The PDK used here is IHP SG13G2 with a modified .lib file: the timing, capacitance and power values were changed, while the .lef, .gds and wire RC files are unchanged. All results below are for the modified .lib, and differ from what the original PDK gives.

<file path="config.mk">
export PLATFORM = ihp-sg13g2
export DESIGN_NAME = bcd_countdown_timer
export DESIGN_NICKNAME = d
export VERILOG_FILES = /design/src/rtl/bcd_pkg.sv /design/src/rtl/bcd_digit_down.sv /design/src/rtl/bcd_countdown_timer.sv
export SDC_FILE = /design/constraint.sdc
export NUM_CORES = 1
export LEC_CHECK = 0
export BUFFER_PORTS_ARGS = -buffer_cell sg13g2_buf_2
export CAP_MARGIN = 20
export CORE_AREA = 24 24 90 93
export CTS_CLUSTER_DIAMETER = 50
export DETAILED_ROUTE_END_ITERATION = 8
export DIE_AREA = 0 0 114 117
export LIB_FILES = /design/modified/sg13g2_stdcell_typ_1p20V_25C.lib
export REMOVE_ABC_BUFFERS = 1
export SLEW_MARGIN = 20
export SYNTH_ARGS = -nofsm -noshare
export SYNTH_HDL_FRONTEND = slang
export SYNTH_HIERARCHICAL = 1
export SYNTH_SLANG_ARGS = --single-unit
</file>
<file path="constraint.sdc">
create_clock -name clk -period 4.45 [get_ports clk]
set_clock_uncertainty 0.15 [all_clocks]
set_input_delay 1.335 -clock clk [delete_from_list [all_inputs] [get_ports clk]]
set_output_delay 1.335 -clock clk [all_outputs]
set_load 0.05 [all_outputs]
</file>
<file path="src/rtl/bcd_pkg.sv">
// Shared definitions for the BCD countdown timer: FSM states, digit limits
// and the helper used to size the prescaler.
package bcd_pkg;

  typedef enum logic [1:0] {
    ST_IDLE   = 2'd0,
    ST_RUN    = 2'd1,
    ST_PAUSED = 2'd2
  } state_t;

  localparam logic [3:0] BCD_MAX  = 4'd9;
  localparam logic [3:0] BCD_ZERO = 4'd0;

  // Ceiling log2; written as a bounded loop so it folds to a constant.
  function automatic int clog2(input int value);
    int result;
    result = 0;
    for (int i = 0; i < 31; i++) begin
      if ((1 << i) < value) result = i + 1;
    end
    return result;
  endfunction

  // Prescaler never collapses to zero bits, even when every cycle ticks.
  function automatic int psc_width(input int prescale);
    return (clog2(prescale) < 1) ? 1 : clog2(prescale);
  endfunction

endpackage

</file>
<file path="src/rtl/bcd_digit_down.sv">
// One decade cell of the BCD down-counter. A borrow request either steps the
// digit down or, from zero, rolls it to nine and passes the borrow upward.
module bcd_digit_down
  import bcd_pkg::*;
(
  input  logic [3:0] digit,
  input  logic       borrow_in,
  output logic [3:0] next_digit,
  output logic       borrow_out
);

  // Next value of this digit given a borrow from the digit below.
  always_comb begin
    next_digit = digit;
    if (borrow_in) begin
      next_digit = (digit == BCD_ZERO) ? BCD_MAX : digit - 4'd1;
    end
  end

  assign borrow_out = borrow_in & (digit == BCD_ZERO);

endmodule

</file>
<file path="src/rtl/bcd_countdown_timer.sv">
// Loadable multi-digit BCD countdown timer. Counts a preset value down to
// zero, one step every PRESCALE running cycles, then pulses done for a cycle.
module bcd_countdown_timer
  import bcd_pkg::*;
#(
  parameter int DIGITS   = 2,
  parameter int PRESCALE = 1
) (
  input  logic                clk,
  input  logic                rst,
  input  logic                load,
  input  logic [4*DIGITS-1:0] load_val,
  input  logic                start,
  input  logic                pause,
  output logic [4*DIGITS-1:0] count,
  output logic                busy,
  output logic                done
);

  localparam int CW = 4 * DIGITS;
  localparam int PW = psc_width(PRESCALE);
  localparam logic [PW-1:0] PSC_LAST = PW'(PRESCALE - 1);

  state_t          state;
  logic [PW-1:0]   psc;
  logic [CW-1:0]   next_count;
  logic [CW-1:0]   load_sat;
  logic [DIGITS:0] borrow;
  logic            count_zero;

  // Digit 0 always requests a decrement; the final borrow out of the chain
  // is high only when every digit is zero, which doubles as the zero flag.
  assign borrow[0]  = 1'b1;
  assign count_zero = borrow[DIGITS];

  for (genvar k = 0; k < DIGITS; k++) begin : g_digit
    bcd_digit_down u_digit (
      .digit      (count[4*k +: 4]),
      .borrow_in  (borrow[k]),
      .next_digit (next_count[4*k +: 4]),
      .borrow_out (borrow[k+1])
    );
  end

  // Clamp any non-decimal nibble of the preset to nine.
  always_comb begin
    load_sat = '0;
    for (int k = 0; k < DIGITS; k++) begin
      load_sat[4*k +: 4] = (load_val[4*k +: 4] > BCD_MAX) ? BCD_MAX : load_val[4*k +: 4];
    end
  end

  // Control FSM, prescaler and count register, in priority order.
  always_ff @(posedge clk) begin
    if (!rst) begin
      state <= ST_IDLE;
      count <= '0;
      psc   <= '0;
      busy  <= 1'b0;
      done  <= 1'b0;
    end else begin
      done <= 1'b0;
      if (load) begin
        count <= load_sat;
        psc   <= '0;
        state <= ST_IDLE;
        busy  <= 1'b0;
      end else if (pause && state == ST_RUN) begin
        state <= ST_PAUSED;
      end else if (start && state == ST_IDLE) begin
        if (!count_zero) begin
          state <= ST_RUN;
          busy  <= 1'b1;
          psc   <= '0;
        end else begin
          done <= 1'b1;
        end
      end else if (start && state == ST_PAUSED) begin
        state <= ST_RUN;
      end else if (state == ST_RUN) begin
        if (psc == PSC_LAST) begin
          psc   <= '0;
          count <= next_count;
          if (next_count == '0) begin
            state <= ST_IDLE;
            busy  <= 1'b0;
            done  <= 1'b1;
          end
        end else begin
          psc <= psc + PW'(1);
        end
      end
    end
  end

endmodule

</file>
<file path="ihp-sg13g2_excerpts/config.mk">
# Some lines of ihp-sg13g2/config.mk
# The design's config.mk overrides what is set with ?=.
export DONT_USE_CELLS += \
sg13g2_lgcp_1 \
sg13g2_sighold \
sg13g2_slgcp_1 \
sg13g2_dfrbp_2
export IO_PLACER_V ?= Metal2
export IO_PLACER_H ?= Metal3
export MIN_ROUTING_LAYER    ?= Metal2
export MAX_ROUTING_LAYER    ?= Metal5
</file>
<file path="ihp-sg13g2_excerpts/tech.lef">
# Some lines of ihp-sg13g2/lef/sg13g2_tech.lef
LAYER Metal1
  TYPE ROUTING ;
  DIRECTION HORIZONTAL ;
  PITCH 0.42 ;
  WIDTH 0.16 ;
END Metal1
LAYER Metal2
  TYPE ROUTING ;
  DIRECTION VERTICAL ;
  PITCH 0.48 ;
  WIDTH 0.20 ;
END Metal2
LAYER Metal3
  TYPE ROUTING ;
  DIRECTION HORIZONTAL ;
  PITCH 0.42 ;
  WIDTH 0.20 ;
END Metal3
LAYER Metal4
  TYPE ROUTING ;
  DIRECTION VERTICAL ;
  PITCH 0.48 ;
  WIDTH 0.20 ;
END Metal4
LAYER Metal5
  TYPE ROUTING ;
  DIRECTION HORIZONTAL ;
  PITCH 0.42 ;
  WIDTH 0.20 ;
END Metal5
# Some lines of ihp-sg13g2/lef/sg13g2_stdcell.lef
SITE CoreSite
  CLASS CORE ;
  SIZE 0.48 BY 3.78 ;
END CoreSite
</file>
<file path="ihp-sg13g2_excerpts/setRC.tcl">
# Some lines of ihp-sg13g2/setRC.tcl
# kohm/um and pF/um, for estimates until the routed wires are extracted.
set_layer_rc -layer Metal2 -resistance 2.53519E-03 -capacitance 1.69121E-04
set_layer_rc -layer Metal3 -resistance 1.54329E-03 -capacitance 1.82832E-04
set_layer_rc -layer Metal4 -resistance 6.31424E-04 -capacitance 1.66454E-04
set_layer_rc -layer Metal5 -resistance 6.84051E-04 -capacitance 8.57431E-05
set_wire_rc -signal -resistance 2.07259E-03 -capacitance 1.73072E-04
set_wire_rc -clock -resistance 2.48603E-03 -capacitance 1.44812E-04
</file>
<file path="ihp-sg13g2_excerpts/modified/cells.lib">
/* modified .lib: these are not the original PDK's values */
/* An excerpt, not the whole library; the values are the modified ones that the flow read. It holds,
   for a selection of cell families, the type with the most total area after synthesis (run 1). It
   also covers part of the worst setup path after synthesis (run 1). Some of that path's arcs have
   their delay table, with only the index points near the path's slews and loads. Further tables are
   examples, with their first few index points only. Everything else is left out. */
/* /design/modified/sg13g2_stdcell_typ_1p20V_25C.lib (modified) */
library (sg13g2_stdcell_typ_1p20V_25C) {
  delay_model : table_lookup;
  capacitive_load_unit (1,pf);
  leakage_power_unit : "1pW";
  time_unit : "1ns";
  voltage_unit : "1V";
  input_threshold_pct_fall : 50;
  input_threshold_pct_rise : 50;
  nom_voltage : 1.2;
  output_threshold_pct_fall : 50;
  output_threshold_pct_rise : 50;
  slew_lower_threshold_pct_fall : 20;
  slew_lower_threshold_pct_rise : 20;
  slew_upper_threshold_pct_fall : 80;
  slew_upper_threshold_pct_rise : 80;
  power_lut_template (POWER_7x7ds1) {
    variable_1 : input_transition_time;
    variable_2 : total_output_net_capacitance;
  }
  lu_table_template (TIMING_DELAY_7x7ds1) {
    variable_1 : input_net_transition;
    variable_2 : total_output_net_capacitance;
  }
  power_lut_template (passive_POWER_7x1ds1) {
    variable_1 : input_transition_time;
  }
  cell (sg13g2_a21o_1) {
    area : 12.7008;
    cell_leakage_power : 208.951;
    pin (X) {
      direction : "output";
      function : "((A1*A2)+B1)";
      max_capacitance : 0.3;
      timing () {
        related_pin : "A1";
        timing_sense : positive_unate;
        timing_type : combinational;
        cell_rise (TIMING_DELAY_7x7ds1) {
          index_1 ("0.0186, 0.0966");
          index_2 ("0.001, 0.0234");
          values ( \
            "0.0629996, 0.118139", \
            "0.0909815, 0.146218" \
          );
        }
      }
    }
    pin (A1) {
      direction : "input";
      capacitance : 0.0026904;
    }
    pin (A2) {
      direction : "input";
      capacitance : 0.00277927;
    }
    pin (B1) {
      direction : "input";
      capacitance : 0.00260531;
    }
  }
  cell (sg13g2_and4_1) {
    area : 14.5152;
    cell_leakage_power : 170.138;
    pin (X) {
      direction : "output";
      function : "(A*B*C*D)";
      max_capacitance : 0.3;
      timing () {
        related_pin : "C";
        timing_sense : positive_unate;
        timing_type : combinational;
        cell_fall (TIMING_DELAY_7x7ds1) {
          index_1 ("0.0186, 0.0966, 0.174");
          index_2 ("0.001, 0.0234");
          values ( \
            "0.067148, 0.121071", \
            "0.102783, 0.157415", \
            "0.127357, 0.18343" \
          );
        }
      }
      internal_power () {
        related_pin : "D";
        rise_power (POWER_7x7ds1) {
          index_1 ("0.0186, 0.0966");
          index_2 ("0.001, 0.0234");
          values ( \
            "0.0117748, 0.012052", \
            "0.0115459, 0.0118943" \
          );
        }
      }
    }
    pin (A) {
      direction : "input";
      capacitance : 0.00177733;
    }
    pin (B) {
      direction : "input";
      capacitance : 0.00187184;
    }
    pin (C) {
      direction : "input";
      capacitance : 0.00186839;
    }
    pin (D) {
      direction : "input";
      capacitance : 0.00187436;
    }
  }
  cell (sg13g2_buf_8) {
    area : 23.5872;
    cell_leakage_power : 900.497;
    pin (X) {
      direction : "output";
      function : "A";
      max_capacitance : 2.4;
      timing () {
        related_pin : "A";
        timing_sense : positive_unate;
        timing_type : combinational;
        cell_fall (TIMING_DELAY_7x7ds1) {
          index_1 ("0.0186, 0.0966");
          index_2 ("0.001, 0.1872");
          values ( \
            "0.0643016, 0.131156", \
            "0.102202, 0.17029" \
          );
        }
      }
    }
    pin (A) {
      direction : "input";
      capacitance : 0.00650999;
    }
  }
  cell (sg13g2_dfrbpq_1) {
    area : 48.9888;
    cell_leakage_power : 352.256;
    pin (Q) {
      direction : "output";
      function : "IQ";
      max_capacitance : 0.3;
      timing () {
        related_pin : "CLK";
        timing_sense : non_unate;
        timing_type : rising_edge;
        cell_rise (TIMING_DELAY_7x7ds1) {
          index_1 ("0.0186, 0.0966");
          index_2 ("0.001, 0.0234, 0.039");
          values ( \
            "0.173506, 0.245927, 0.294008", \
            "0.21521, 0.288269, 0.336479" \
          );
        }
      }
    }
    pin (CLK) {
      direction : "input";
      capacitance : 0.00285277;
      internal_power () {
        rise_power (passive_POWER_7x1ds1) {
          index_1 ("0.0186, 0.0966, 0.174");
          values ( \
            "0.00729089, 0.00703593, 0.00705335" \
          );
        }
      }
    }
    pin (D) {
      direction : "input";
      capacitance : 0.00146221;
    }
    pin (RESET_B) {
      direction : "input";
      capacitance : 0.00523926;
    }
    ff (IQ,IQN) {
      clear : "RESET_B'";
      clocked_on : "CLK";
      next_state : "D";
    }
  }
  cell (sg13g2_inv_1) {
    area : 5.4432;
    cell_leakage_power : 48.5125;
    pin (Y) {
      direction : "output";
      function : "!(A)";
      max_capacitance : 0.3;
      timing () {
        related_pin : "A";
        timing_sense : negative_unate;
        timing_type : combinational;
        cell_rise (TIMING_DELAY_7x7ds1) {
          index_1 ("0.0186, 0.0966");
          index_2 ("0.001, 0.0234");
          values ( \
            "0.0162461, 0.0670686", \
            "0.0314684, 0.100629" \
          );
        }
      }
    }
    pin (A) {
      direction : "input";
      capacitance : 0.0026954;
    }
  }
  cell (sg13g2_mux2_1) {
    area : 18.144;
    cell_leakage_power : 354.728;
    pin (X) {
      direction : "output";
      function : "(!S*A0)+(S*A1)";
      max_capacitance : 0.3;
      timing () {
        related_pin : "A0";
        timing_sense : positive_unate;
        timing_type : combinational;
        cell_rise (TIMING_DELAY_7x7ds1) {
          index_1 ("0.0186, 0.0966, 0.174");
          index_2 ("0.001, 0.0234, 0.039");
          values ( \
            "0.0972031, 0.184091, 0.238706", \
            "0.140898, 0.228195, 0.282929", \
            "0.170631, 0.259027, 0.313937" \
          );
        }
      }
    }
    pin (A0) {
      direction : "input";
      capacitance : 0.00269713;
    }
    pin (A1) {
      direction : "input";
      capacitance : 0.00279807;
    }
    pin (S) {
      direction : "input";
      capacitance : 0.0048988;
    }
  }
  cell (sg13g2_nand2b_1) {
    area : 9.072;
    cell_leakage_power : 91.3188;
    pin (Y) {
      direction : "output";
      function : "!(!A_N*B)";
      max_capacitance : 0.3;
      timing () {
        related_pin : "A_N";
        timing_sense : positive_unate;
        timing_type : combinational;
        cell_rise (TIMING_DELAY_7x7ds1) {
          index_1 ("0.0186, 0.0966");
          index_2 ("0.001, 0.0234, 0.039");
          values ( \
            "0.0572989, 0.129319, 0.177192", \
            "0.0939852, 0.166634, 0.214712" \
          );
        }
      }
    }
    pin (A_N) {
      direction : "input";
      capacitance : 0.0019507;
    }
    pin (B) {
      direction : "input";
      capacitance : 0.00263207;
    }
  }
  cell (sg13g2_nor2_1) {
    area : 7.2576;
    cell_leakage_power : 82.9235;
    pin (Y) {
      direction : "output";
      function : "!(A+B)";
      max_capacitance : 0.3;
      timing () {
        related_pin : "A";
        timing_sense : negative_unate;
        timing_type : combinational;
        cell_rise (TIMING_DELAY_7x7ds1) {
          index_1 ("0.0186, 0.0966, 0.174");
          index_2 ("0.001, 0.0234, 0.039");
          values ( \
            "0.0352362, 0.14525, 0.220665", \
            "0.0551129, 0.171394, 0.247062", \
            "0.0659131, 0.194205, 0.270838" \
          );
        }
      }
    }
    pin (A) {
      direction : "input";
      capacitance : 0.00246295;
    }
    pin (B) {
      direction : "input";
      capacitance : 0.00236444;
    }
  }
  cell (sg13g2_o21ai_1) {
    area : 9.072;
    cell_leakage_power : 92.4472;
    pin (Y) {
      direction : "output";
      function : "!((A1+A2)*B1)";
      max_capacitance : 0.3;
      timing () {
        related_pin : "A1";
        timing_sense : negative_unate;
        timing_type : combinational;
        cell_rise (TIMING_DELAY_7x7ds1) {
          index_1 ("0.0186, 0.0966, 0.174");
          index_2 ("0.001, 0.0234");
          values ( \
            "0.0608258, 0.203501", \
            "0.086767, 0.232989", \
            "0.103634, 0.258226" \
          );
        }
      }
      internal_power () {
        related_pin : "B1";
        rise_power (POWER_7x7ds1) {
          index_1 ("0.0186, 0.0966, 0.174");
          index_2 ("0.001, 0.0234");
          values ( \
            "0.00146722, 0.00191215", \
            "0.00133435, 0.00170767", \
            "0.00146281, 0.00158234" \
          );
        }
      }
    }
    pin (A1) {
      direction : "input";
      capacitance : 0.00313554;
    }
    pin (A2) {
      direction : "input";
      capacitance : 0.00310676;
    }
    pin (B1) {
      direction : "input";
      capacitance : 0.00298496;
    }
  }
  cell (sg13g2_or4_1) {
    area : 14.5152;
    cell_leakage_power : 171.27;
    pin (X) {
      direction : "output";
      function : "(A+B+C+D)";
      max_capacitance : 0.3;
      timing () {
        related_pin : "A";
        timing_sense : positive_unate;
        timing_type : combinational;
        cell_fall (TIMING_DELAY_7x7ds1) {
          index_1 ("0.0186, 0.0966");
          index_2 ("0.001, 0.0234, 0.039");
          values ( \
            "0.219863, 0.322485, 0.370939", \
            "0.250762, 0.353358, 0.402661" \
          );
        }
      }
    }
    pin (A) {
      direction : "input";
      capacitance : 0.00196677;
    }
    pin (B) {
      direction : "input";
      capacitance : 0.00189783;
    }
    pin (C) {
      direction : "input";
      capacitance : 0.00187294;
    }
    pin (D) {
      direction : "input";
      capacitance : 0.00181054;
    }
  }
  cell (sg13g2_tiehi) {
    area : 7.2576;
    cell_leakage_power : 54.0015;
    pin (L_HI) {
      direction : "output";
      function : "1";
    }
  }
  cell (sg13g2_xor2_1) {
    area : 14.5152;
    cell_leakage_power : 181.121;
    pin (X) {
      direction : "output";
      function : "(A^B)";
      max_capacitance : 0.3;
      timing () {
        related_pin : "A";
        timing_sense : non_unate;
        timing_type : combinational;
        cell_rise (TIMING_DELAY_7x7ds1) {
          index_1 ("0.0186, 0.0966, 0.174");
          index_2 ("0.001, 0.0234");
          values ( \
            "0.0446319, 0.144907", \
            "0.0663781, 0.170063", \
            "0.079686, 0.191239" \
          );
        }
      }
    }
    pin (A) {
      direction : "input";
      capacitance : 0.00591763;
    }
    pin (B) {
      direction : "input";
      capacitance : 0.00528968;
    }
  }
}
</file>
The following results are with the modified .lib, not the original.
# Word level (Yosys, flattened, before mapping)
# Index checks and enable logic that the tools add are counted.
# Widths: inputs -> output; s select.
[classes]
addsub = 3
multipliers = 0
div_mod_pow = 0
order_cmp = 2
n_eq_ne = 12
n_shift = 0
n_mux = 35
bitwise_logic = 3
n_reduce_logical = 21
[op_table]
columns = ["operator", "n"]
rows = [
  ["$mux 8", 6],
  ["$mux 4", 5],
  ["$mux 1", 17],
  ["$mux 2", 7],
  ["$ne 2x2->1 const B", 6],
  ["$reduce_and 4->1", 3],
  ["$gt 4x4->1 const B", 2],
  ["$logic_not 4->1", 2],
  ["$logic_not 8->1", 1],
  ["$reduce_bool 4->1", 2],
  ["$sub 4x1->4 const B", 2],
  ["$reduce_and 6->1", 1],
  ["$reduce_bool 2->1", 3],
  ["$reduce_bool 3->1", 2],
  ["$reduce_and 5->1", 1],
  ["$ne 4x1->1 const B", 1],
  ["$logic_and 1x1->1", 3],
  ["$ne 3x1->1 const B", 1],
  ["$ne 3x3->1 const B", 1],
  ["$reduce_or 3->1", 1],
  ["$eq 2x1->1 const B", 1],
  ["$eq 2x2->1 const B", 1],
  ["$logic_not 2->1", 1],
  ["$ne 2x1->1 const B", 1],
  ["other kinds (4)", 5],
]
[totals]
reg_bits = 13
latch_bits = 0
mem_bits_rw = 0
mem_bits_ro = 0
output_inout_bits = 10
mem_count = 0

# Logic depth before layout (Yosys ltp)
# Gate-level depths: netlist (run 1).
[depth]
depth_word = 10
depth_mapped = 9
depth_no_buf = 9

# Modules after synthesis
# Netlist (run 1), hierarchy kept.
[by_module_without_submodules]
columns = ["mod", "instances", "cells_each", "area_per_inst_um2"]
rows = [
  ["bcd_countdown_timer", 1, 86, 1393.4],
  ["bcd_digit_down", 2, 11, 136.1],
]

# Worst setup path after synthesis (run 1)
# No wires, ideal clock.
[synth_timing]
path_type = "in2reg"
from = "input port load"
to = "register count[3]"
setup_time_ns = 0.130
arrival_ns = 1.776
setup_slack_ns = 2.394
stages = 4
path_buffers = 2
path_cell_list = "buf_8 > buf_8 > or4_1 > and4_1"
[synth_via]
elab_chain_cells = 2
[synth_rtl]
columns = ["element", "line_no", "source"]
rows = [
  ["start, declared", "bcd_countdown_timer.sv:11", "input logic load,"],
  ["$ne 2x2->1 (no line) or $reduce_bool 2->1 (tied branches)", "-", ""],
  ["$reduce_and 5->1 (no line)", "-", ""],
  ["end signal, assigned", "bcd_countdown_timer.sv:64", "count <= load_sat;"],
  ["end signal, assigned", "bcd_countdown_timer.sv:83", "count <= next_count;"],
  ["end, declared", "bcd_countdown_timer.sv:15", "output logic [4*DIGITS-1:0] count,"],
]
# Several ways; a longest one is shown, not always the timed one.
# A chain may end at the register's enable or synchronous reset.

# Worst setup path in the final report (run 1)
[layout_timing]
from = "input port pause"
to = "register count[6]"
[layout_via]
elab_chain_cells = 3
[layout_rtl]
columns = ["element", "line_no", "source"]
rows = [
  ["start, declared", "bcd_countdown_timer.sv:14", "input logic pause,"],
  ["$logic_and 1x1->1", "bcd_countdown_timer.sv:68", "end else if (pause && state == ST_RUN) begin"],
  ["$ne 2x2->1 (no line)", "-", ""],
  ["$reduce_and 5->1 (no line)", "-", ""],
]
# No other way between the ends.

# Use of the excerpt's cells after synthesis (run 1)
[synth_cells_by_type]
columns = ["cell_type", "n", "area_um2"]
rows = [
  ["dfrbpq_1", 12, 587.9],
  ["o21ai_1", 14, 127.0],
  ["and4_1", 8, 116.1],
  ["or4_1", 8, 116.1],
  ["nor2_1", 12, 87.1],
  ["buf_8", 3, 70.8],
  ["xor2_1", 4, 58.1],
  ["a21o_1", 4, 50.8],
  ["nand2b_1", 5, 45.4],
  ["mux2_1", 2, 36.3],
  ["inv_1", 5, 27.2],
  ["tiehi", 1, 7.3],
  ["types not in the excerpt (16)", 30, 335.6],
  ["all cells", 108, 1665.6],
]

# Cell delays on the worst setup path before layout (run 1)
# No wires, ideal clock.
[synth_launch]
path_type = "in2reg"
port_arrival_ns = 1.3350
[synth_arcs]
columns = ["cell_type", "arc", "edges", "in_slew_ns", "fanout", "load_pF", "cell_delay_ns"]
rows = [
  ["buf_8", "A->X", "fall->fall", 0.0000, 7, 0.0179, 0.0613],
  ["buf_8", "A->X", "fall->fall", 0.0221, 10, 0.0216, 0.0734],
  ["or4_1", "A->X", "fall->fall", 0.0243, 1, 0.0018, 0.2259],
  ["and4_1", "C->X", "fall->fall", 0.0454, 1, 0.0015, 0.0805],
]
[synth_capture]
arrival_ns = 1.7762
required_time_ns = 4.1698
setup_slack_ns = 2.3936

The following results are with the modified .lib, not the original.
==> results of run 1 <==
power by group:
group	switching (W)	internal, W	total [W]
Sequential	0.00000486	0.000100	0.000105
Clock	0.0000216	0.0000100	0.0000317
Combinational	0.0000293	0.0000174	0.0000467
registers in the layout, summed over array words and instances (netlist names):
| name | count |
|---|---|
| busy | 1 |
| count | 8 |
| done | 1 |
| state | 2 |
logic make-up (layout without fill, tap and decap cells):
kind of cell           Yosys count  count (layout)  share of synthesized area
other                            1              14                   0.004357
multiplexers                     2               2                    0.02179
flip-flops                      12              12                     0.3529
buffers and inverters           11              39                    0.07625
XOR/XNOR                         4               4                    0.03486
AO/OA/AOI/OAI                   21              21                     0.1274
AND/OR/NAND/NOR                 57              57                     0.3824
metal layers:
metal   vias up  global-route usage  wire, um  part of all wire
Metal5        -                   0         0                 0
Metal3        4             0.05791      1442              0.46
Metal1      467                   -         -                 -
Metal4        0                   0        41             0.013
Metal2      351             0.08368      1638              0.52
metrics by stage:
stage / worst slack (ns) / power (W) / cell area [um2]
CTS: 2.239 / 0.0001858 / 1952
floorplan: 2.454 / 0.0001370 / 1660
global placement: 2.082 / 0.0001534 / 1925
detailed placement: 2.057 / 0.0001536 / 1925
global route: 2.150 / 0.0001958 / 1952
finish: 2.221 / 0.0001835 / 1952
cells in the mapped netlist:
cell / number
and2_1: 1
buf_8: 3
nor3_2: 2
nand2b_2: 3
a221oi_1: 1
or4_1: 8
mux2_1: 2
inv_1: 5
dfrbpq_1: 12
o21ai_1: 14
nand2b_1: 5
xor2_1: 4
nand3_1: 1
buf_4: 1
nor2b_1: 5
a21o_1: 4
nor3_1: 4
a21oi_1: 1
nor2_2: 2
or3_2: 1
and3_1: 1
buf_1: 2
nor4_1: 2
and4_1: 8
tiehi: 1
nor2_1: 12
nand3b_1: 2
a22oi_1: 1
layout make-up:
| class | instances | area, um2 |
|---|---|---|
| Timing Repair Buffer | 31 | 264.9 |
| Sequential cell | 12 | 587.9 |
| Clock buffer | 3 | 27.22 |
| Inverter | 5 | 27.22 |
| Multi-Input combinational cell | 84 | 943.5 |
| Fill cell | 262 | 2273 |
| Tie cell | 14 | 101.6 |
how the worst max path moves through the flow:
stage | startpoint | to | slack, ns | cells past startpoint
5_1_grt | pause | count[7]$_SDFFE_PN0P_ | 2.15 | 6
3_3_place_gp | pause | count[6]$_SDFFE_PN0P_ | 2.08 | 6
4_1_cts | pause | count[6]$_SDFFE_PN0P_ | 2.24 | 6
6_report | pause | count[6]$_SDFFE_PN0P_ | 2.22 | 6
2_1_floorplan | start | busy$_SDFFE_PP0P_ | 2.45 | 3
3_5_place_dp | pause | count[7]$_SDFFE_PN0P_ | 2.06 | 6
tightest hold or removal path, delay by kind of cell (launching register included):
family,cells,cell delay [ns]
flops,1,0.21
buf+inv,1,0.03
compound gates,1,0.05
==> impl_results.md, run 1 <==
- I/O pins: 23
- VDD IR-drop max: 535.9 uV
- Endpoints failing setup: 0
- Die Area: between 10000 and 15000 um2
- Measured slew at the worst slew-check pin: 0.1703 ns
- Pre-antenna DRT Iters: 4
- Area share of the largest cell type after synthesis: 0.3529
- Vias in the first global route: around 890
- Routed WL per cell: about 21 um
- LEAKAGE: roughly 140 nW
- DRT Wirelength: between 3000 and 4000 um
- Hold Path Cell Cnt: 2
- CP dominant cell by count: buf_1
- Yosys warnings: 5
- Worst Setup End Kind: flip-flop
- Setup Crit Path Kind: in2reg
- Vias/cell: 5.517
- GPL Wtd Cong: about 0.47
- Critical R2R Capture: state[0]$_SDFFE_PP0P_
- Mapped cell area: roughly 1700 um2
- # diodes: 0
- Worst-path maximum fanout: 7
- Final period utilization: 0.5010
- Initial antenna violation count: 0
- Starting DRT DRC Count: 40
- CP delay by family, top: buffers and inverters
- # rows: 17
- Endpoint with the worst hold slack: busy$_SDFFE_PP0P_
- Area Growth Syn to Fin: 17.21%
- CTS Buffer Depth: 2
- Largest net degree at the start of global routing: 9
- Setup_tns: 0 ns
- Worst Hold Class: reg2reg
- GRT Util Overall: 0.03482
- Minimum clock period: 2.229 ns
- Worst EP required: approximately 4.4 ns
- Crit path arrival time: 2.13 ns
- Die W: between 100 and 150 um
- Core area: 4226 um2
- CTS tree: built
- Remaining DRCs: 0
- Area leader, netlist: dfrbpq_1
- Crit path cell chain: buf_2, buf_1, buf_1, buf_1, or4_1, and4_1
- Hold slack: ~0.17 ns
- Detailed Place HPWL: between 2000 and 3000 um
- Worst Setup Start Kind: primary input
- Slew Viols, Final: 0
- Fmax: ~450 MHz
- Clock sinks: 12
- Number of synthesized register bits: 12
- Top cells by area, synth: dfrbpq_1 35%, o21ai_1 7.6%, and4_1 7.0%, or4_1 7.0%, nor2_1 5.2%
- Mapped Cells: around 110
- # Taps: 0
- Most common cell after layout, fill and taps aside: buf_2
- RSZ-0062 raised after global routing: false
- Via count: between 800 and 900
- Starting Density: 0.3942
- Num CTS Buffers: 3
- Max cap viols: 0
- Pins over their fanout limit: 0
- Clk slew on worst S/H paths: roughly 0.06 ns
- Post-synth cell types: 28
- Clk Latency, worst-skew pair: 0.17 ns
- Post-Syn Area per Cell: 15.42 um2
- Status: finished clean
- Hold_sp: busy$_SDFFE_PP0P_
- Cells after DPL: approximately 150
- Worst r2r src: count[0]$_SDFFE_PN0P_
- Non-Filler Instances: between 100 and 150
- Root Driver: buf_2
- Reg2reg path depth: 9
- Final ANT Viol Nets: 0
- Commonest cells after routing, fill and taps aside: 25 x buf_2, 14 x o21ai_1, 14 x tiehi
- Final core utilization: 0.4620
- Critical-path top delay cell: or4_1
- IO Port Bufs: 22
- # hold bufs at CTS: 0
- Postcts setup bufs: 0
- Sequential area share after synthesis: 0.3529
- Fin nets: 164
- Grt ovf: 0
- Worst Path Buf+Inv: 4
- Gates resized, CTS repair: 0
- # H-tree levels: 1
- Relative slew slack: 0.9321
- Reg2reg setup slack: 2.78 ns
- Share of cells above drive strength 1: 0.2215
- Power Dens Cells: roughly 94 nW/um2
- Final hold violations: 0
- Crit-path max cell delay: approximately 0.26 ns
- Die Y: approximately 120 um
- First-pass GRT wire length: ~5200 um
(Power assumes the default switching activity.)
==> run 2, diff against run 1 <==
- clock period: 4.45 -> 2.3 ns (I/O delays scaled with it)
The following results are with the modified .lib, not the original.
==> impl_results.md, run 2 (synthesized netlist as in run 1, its figures left out) <==
- CTS Buffer Depth: 2 (unchanged)
- Worst Hold Class: reg2reg
- Postcts setup bufs: 0 (unchanged)
- Vias/cell: 5.859 (+6.2%)
- Starting DRT DRC Count: 27 (-33%)
- Status: finished clean
- Initial antenna violation count: 0 (unchanged)
- Critical-path top delay cell: dfrbpq_1
- Largest registers: count (8), state (2)
- CTS tree: built
- Critical path depth: 9 (+3)
- CP delay by family, top: simple AND/OR/NAND/NOR gates
- Clk Latency, worst-skew pair: 0.17 ns (about the same)
- Worst r2r src: count[0]$_SDFFE_PN0P_
- Reg2reg path depth: 9 (unchanged)
- Clk slew on worst S/H paths: 0.08 ns (+0.02 ns)
- Final hold violations: 0 (unchanged)
- Die W: 114 um (unchanged)
- Worst Setup Start Kind: flip-flop
- Most common cell after layout, fill and taps aside: buf_2
- Metal2 WL: 1754 um (+7.1%)
- Pre-antenna DRT Iters: 4 (unchanged)
- Metal4 routed WL: 54 um (+32%)
- Final ANT Viol Nets: 0 (unchanged)
- Remaining DRCs: 0 (unchanged)
- Area Growth Syn to Fin: 17.32% (about the same)
- Detailed Place HPWL: 2691 um (+4.6%)
- # hold bufs at CTS: 0 (unchanged)
- Crit path from: count[0]$_SDFFE_PN0P_
- Setup Crit Path Kind: reg2reg
- VDD IR-drop max: 2668 uV (+400%)
- Setup_tns: 0 ns (unchanged)
- Power Dens Cells: 184.0 nW/um2 (+96%)
- I/O pins: 23 (unchanged)
- Largest Register: count
- Worst Path Buf+Inv: 0 (-4)
- Crit-path max cell delay: 0.26 ns (about the same)
- Max reg flops: 8 (unchanged)
- Via count: 873 (+6.2%)
- Root Driver: buf_2
- Worst-path maximum fanout: 4 (-3)
- Largest net degree at the start of global routing: 9 (unchanged)
- Worst EP required: 2.21 ns (-2.14 ns)
- Crit path arrival time: 1.58 ns (-0.55 ns)
- Commonest cells after routing, fill and taps aside: 26 x buf_2, 14 x o21ai_1, 14 x tiehi
- DRT Wirelength: 3311 um (+6.0%)
- First-pass GRT wire length: 5191 um (-0.27%)
- # rows: 17 (unchanged)
- Endpoints failing setup: 0 (unchanged)
- Crit path to: state[0]$_SDFFE_PP0P_
- Hold slack: 0.1637 ns (-0.001719 ns)
- Fmax: ~600 MHz
- # Taps: 0 (unchanged)
- GRT Util Overall: 0.03512 (+0.0003088)
- Die Y: 117 um (unchanged)
- Final period utilization: 0.7287
- Minimum clock period: approximately 1.7 ns
- IO Port Bufs: 22 (unchanged)
- Grt ovf: 0 (unchanged)
- Crit path cell chain: nand2b_2, nor3_2, nor2b_1, nand2b_2, nor2_2, mux2_1, nor4_1, nand3_1, and3_1
- Gates resized, CTS repair: 0 (unchanged)
- CP dominant cell by count: nand2b_2
- Share of cells above drive strength 1: 0.2282 (+0.006711)
- Slew Viols, Final: 0 (unchanged)
- Routed WL per cell: 22.22 um (+6.0%)
- GPL Wtd Cong: 0.4798 (+2.1%)
- Num CTS Buffers: 3 (unchanged)
- Relative slew slack: 0.9329 (about the same)
- Starting Density: 0.3942 (unchanged)
- DR WL Metal3: 1502 um (+4.2%)
- Fin nets: 164 (unchanged)
- Pins over their fanout limit: 0 (unchanged)
- # diodes: 0 (unchanged)
- Core area: 4226 um2 (unchanged)
- Clock sinks: 12 (unchanged)
- LEAKAGE: 140.2 nW (+0.33%)
- # H-tree levels: 1 (unchanged)
- Worst Setup End Kind: flip-flop
- Die Area: 13340 um2 (unchanged)
- Reg2reg setup slack: 0.62 ns (-2.16 ns)
- Measured slew at the worst slew-check pin: 0.1682 ns (-0.002181 ns)
- Critical R2R Capture: state[0]$_SDFFE_PP0P_
- RSZ-0062 raised after global routing: false
- Vias in the first global route: 870 (-2.1%)
- Max cap viols: 0 (unchanged)
[run 2: worst register-to-register path: stages, from the launching register on]
cell	delay, ns
dfrbpq_1	0.26
nand2b_2	0.17
nor3_2	0.09
nor2b_1	0.15
nand2b_2	0.11
nor2_2	0.06
mux2_1	0.21
nor4_1	0.13
nand3_1	0.12
and3_1	0.10
[run 2: worst min-delay path by stage]
stage / start / to / depth (start not counted)
after floorplan: state[1]$_SDFFE_PP0P_ / state[1]$_SDFFE_PP0P_ / 2
after global placement: busy$_SDFFE_PP0P_ / busy$_SDFFE_PP0P_ / 2
after detailed placement: busy$_SDFFE_PP0P_ / busy$_SDFFE_PP0P_ / 2
after CTS: busy$_SDFFE_PP0P_ / busy$_SDFFE_PP0P_ / 2
after global routing: busy$_SDFFE_PP0P_ / busy$_SDFFE_PP0P_ / 2
final: busy$_SDFFE_PP0P_ / busy$_SDFFE_PP0P_ / 2
[run 2: area by class of cell]
class / instances / area (um2)
tie: 14 / 101.6
fill: 267 / 2272
inverter: 5 / 27.22
timing repair buffer: 31 / 266.7
sequential: 12 / 587.9
clock buffer: 3 / 27.22
multi-input combinational: 84 / 943.5
[run 2: metrics by stage]
step	instance area [um2]	worst slack (ns)	cells	power (W)	utilization
2_1_floorplan	1660	0.6484	115	0.0002651	-
3_3_place_gp	1927	0.6599	146	0.0002968	0.4560
3_5_place_dp	1927	0.6639	146	0.0002985	0.4560
4_1_cts	1954	0.6548	149	0.0003619	0.4624
5_1_grt	1954	0.4945	149	0.0003811	0.4624
6_report	1954	0.6240	149	0.0003595	0.4624
[run 2: routing by layer]
metal / GRT usage / up-vias / share of wire
Metal3: 0.05597 / 18 / 0.45
Metal5: 0 / - / 0
Metal1: - / 469 / -
Metal2: 0.08748 / 386 / 0.53
Metal4: 0 / 0 / 0.016
[run 2: where the power goes]
group / total, W / internal, W / switching, W
Clock: 0.0000642 / 0.0000194 / 0.0000447
Combinational: 0.0000921 / 0.0000339 / 0.0000582
Sequential: 0.000203 / 0.000194 / 0.00000949
Total: 0.000360 / 0.000247 / 0.000112
==> run 3, diff against run 2 <==
- clock period: 2.3 -> 1.67 ns (I/O delays scaled with it)
The following results are with the modified .lib, not the original.
==> impl_results.md, run 3 (synthesized netlist as in run 1, its figures left out) <==
- GRT Util Overall: 0.03543 (+0.0003088)
- Slew Viols, Final: 0 (unchanged)
- Worst r2r src: count[0]$_SDFFE_PN0P_
- Pre-antenna DRT Iters: 4 (unchanged)
- # diodes: 0 (unchanged)
- Final ANT Viol Nets: 0 (unchanged)
- Crit path from: count[0]$_SDFFE_PN0P_
- Reg2reg setup slack: 0.14 ns (-0.49 ns)
- Largest Register: count
- Pins over their fanout limit: 0 (unchanged)
- Endpoints failing setup: 0 (unchanged)
- Clk slew on worst S/H paths: 0.07 ns (about the same)
- Internal power: 0.0003423 W (+39%)
- Worst Setup End Kind: flip-flop
- IO Port Bufs: 22 (unchanged)
- Starting Density: 0.3942 (unchanged)
- Relative slew slack: 0.9363 (+0.003369)
- # H-tree levels: 1 (unchanged)
- Sw frac: 0.3040 (-0.008447)
- Final core utilization: 0.4659 (+0.003435)
- RSZ-0062 raised after global routing: false
- Crit path cell chain: nand2b_2, nor3_2, nor2b_2, nand2b_2, nor2_2, mux2_1, or4_1, and4_1
- Endpoint with the worst hold slack: busy$_SDFFE_PP0P_
- Clk Latency, worst-skew pair: 0.17 ns (about the same)
- Most common cell after layout, fill and taps aside: buf_2
- Critical R2R Capture: count[6]$_SDFFE_PN0P_
- Worst Setup Start Kind: flip-flop
- Critical-path top delay cell: dfrbpq_2
- Commonest cells after routing, fill and taps aside: 25 x buf_2, 14 x o21ai_1, 14 x tiehi
- I/O pins: 23 (unchanged)
- Num CTS Buffers: 3 (unchanged)
- Core area: 4226 um2 (unchanged)
- Detailed Place HPWL: 2762 um (+2.7%)
- Power Dens Cells: 250.0 nW/um2 (+36%)
- Worst Setup Slack post-DPL: 0.1023 ns (-0.5616 ns)
- Setup ws final: 0.1390 ns (-0.4850 ns)
- Measured slew at the worst slew-check pin: 0.1597 ns (-0.008447 ns)
- Initial antenna violation count: 0 (unchanged)
- Largest net degree at the start of global routing: 9 (unchanged)
- Post-route cell area: 1969 um2 (+0.74%)
- First-pass GRT wire length: 5284 um (+1.8%)
- Combinational power share: 0.259 (+0.003)
- Via count: 836 (-4.2%)
- CTS tree: built
- VDD IR-drop max: 1440 uV (-46%)
- Hold Path Cell Cnt: 2 (unchanged)
- Starting DRT DRC Count: 72 (+170%)
- Hold_sp: busy$_SDFFE_PP0P_
- Max reg flops: 8 (unchanged)
- Worst-path maximum fanout: 4 (unchanged)
- # rows: 17 (unchanged)
- Crit path arrival time: 1.43 ns (-0.15 ns)
- Die Area: 13340 um2 (unchanged)
- Clock sinks: 12 (unchanged)
- Die W: 114 um (unchanged)
- Setup Crit Path Kind: reg2reg
- Clock network power share: 0.170 (-0.009)
- GPL Wtd Cong: 0.4831 (+0.69%)
- Remaining DRCs: 0 (unchanged)
- CTS Buffer Depth: 2 (unchanged)
- Final period utilization: 0.9168 (+0.1881)
- LEAKAGE: 138.8 nW (-0.95%)
- Sequential Power Share: 0.570 (+0.005)
- Status: finished clean
- Max cap viols: 0 (unchanged)
- Worst EP required: 1.57 ns (-0.64 ns)
- Worst Hold Class: reg2reg
- Share of cells above drive strength 1: 0.2416 (+0.01342)
- # hold bufs at CTS: 0 (unchanged)
- Vias/cell: 5.611 (-4.2%)
- Setup_tns: 0 ns (unchanged)
- Grt ovf: 0 (unchanged)
- Routed WL per cell: 22.32 um (+0.42%)
- CP dominant cell by count: nand2b_2
- Vias in the first global route: 869 (-0.11%)
- Minimum clock period: 1.531 ns (-0.1450 ns)
- Crit-path max cell delay: 0.23 ns (-0.03 ns)
- DRT Wirelength: 3325 um (+0.42%)
- Post-DP Area: 1925 um2 (about the same)
- # Taps: 0 (unchanged)
- Fmax: 653.2 MHz (+9.5%)
- Largest registers: count (8), state (2)
- Fin nets: 164 (unchanged)
- Reg2reg path depth: 8 (-1)
- Final hold violations: 0 (unchanged)
- Die Y: 117 um (unchanged)
- Root Driver: buf_2
- Area Growth Syn to Fin: 18.19%
- P_sw: 0.0001496 W (+33%)
run 3: cell count changes in the layout (fill, tap and decap cells not counted):
cell	delta
buf_1	+1
buf_2	-1
dfrbpq_1	-1
dfrbpq_2	+1
nor2b_1	-1
nor2b_2	+1
nor4_1	-1
nor4_2	+1
run 3: worst max-delay path by stage:
stage                                  to  slack [ns]
finish              count[6]$_SDFFE_PN0P_        0.14
global route        count[6]$_SDFFE_PN0P_        0.03
CTS                       done$_SDFF_PP0_        0.07
floorplan           count[6]$_SDFFE_PN0P_        0.02
global placement    state[0]$_SDFFE_PP0P_        0.17
detailed placement        done$_SDFF_PP0_        0.10
run 3: timing repair:
item | 4_1_cts | 5_1_grt
setup endpoints to repair | 0 | 4
resized for setup | 0 | 3
setup buffers | 0 | 0
run 3: per-layer routing:
layer | part of all wire | global-route usage | wire (um) | up-vias
Metal5 | 0 | 0 | 0 | -
Metal1 | - | - | - | 467
Metal3 | 0.45 | 0.05985 | 1500 | 10
Metal2 | 0.54 | 0.08402 | 1786 | 359
Metal4 | 0.012 | 0 | 39 | 0
run 3: final cells by class:
cell class                      count  area [um2]
Clock buffer                        3       27.22
Fill cell                         270        2257
Inverter                            5       27.22
Multi-Input combinational cell     84       958.0
Sequential cell                    12       589.7
Tie cell                           14       101.6
Timing Repair Buffer               31       264.9
run 3: critical path: cells and delay by family (launching register included):
| family | cells | cell delay, ns |
|---|---|---|
| and+or+nand+nor | 7 | 0.82 |
| DFF | 1 | 0.23 |
| muxes | 1 | 0.21 |
run 3: through the flow:
| step | power [W] | hold WS (ns) | instances |
|---|---|---|---|
| global placement | 0.0004082 | 0.1445 | 146 |
| detailed placement | 0.0004106 | 0.1510 | 146 |
| CTS | 0.0004944 | 0.1736 | 149 |
| finish | 0.0004921 | 0.1704 | 149 |
| global route | 0.0005265 | 0.1897 | 149 |
| floorplan | 0.0003651 | 0.1482 | 115 |
run 3: power by group through the flow:
stage / clock network, W / logic [W] / registers [W]
finish: 0.0000837 / 0.000128 / 0.000281
global placement: 0 / 0.000124 / 0.000284
CTS: 0.0000886 / 0.000126 / 0.000280
detailed placement: 0 / 0.000125 / 0.000285
floorplan: 0 / 0.0000576 / 0.000307
global route: 0.000102 / 0.000142 / 0.000282
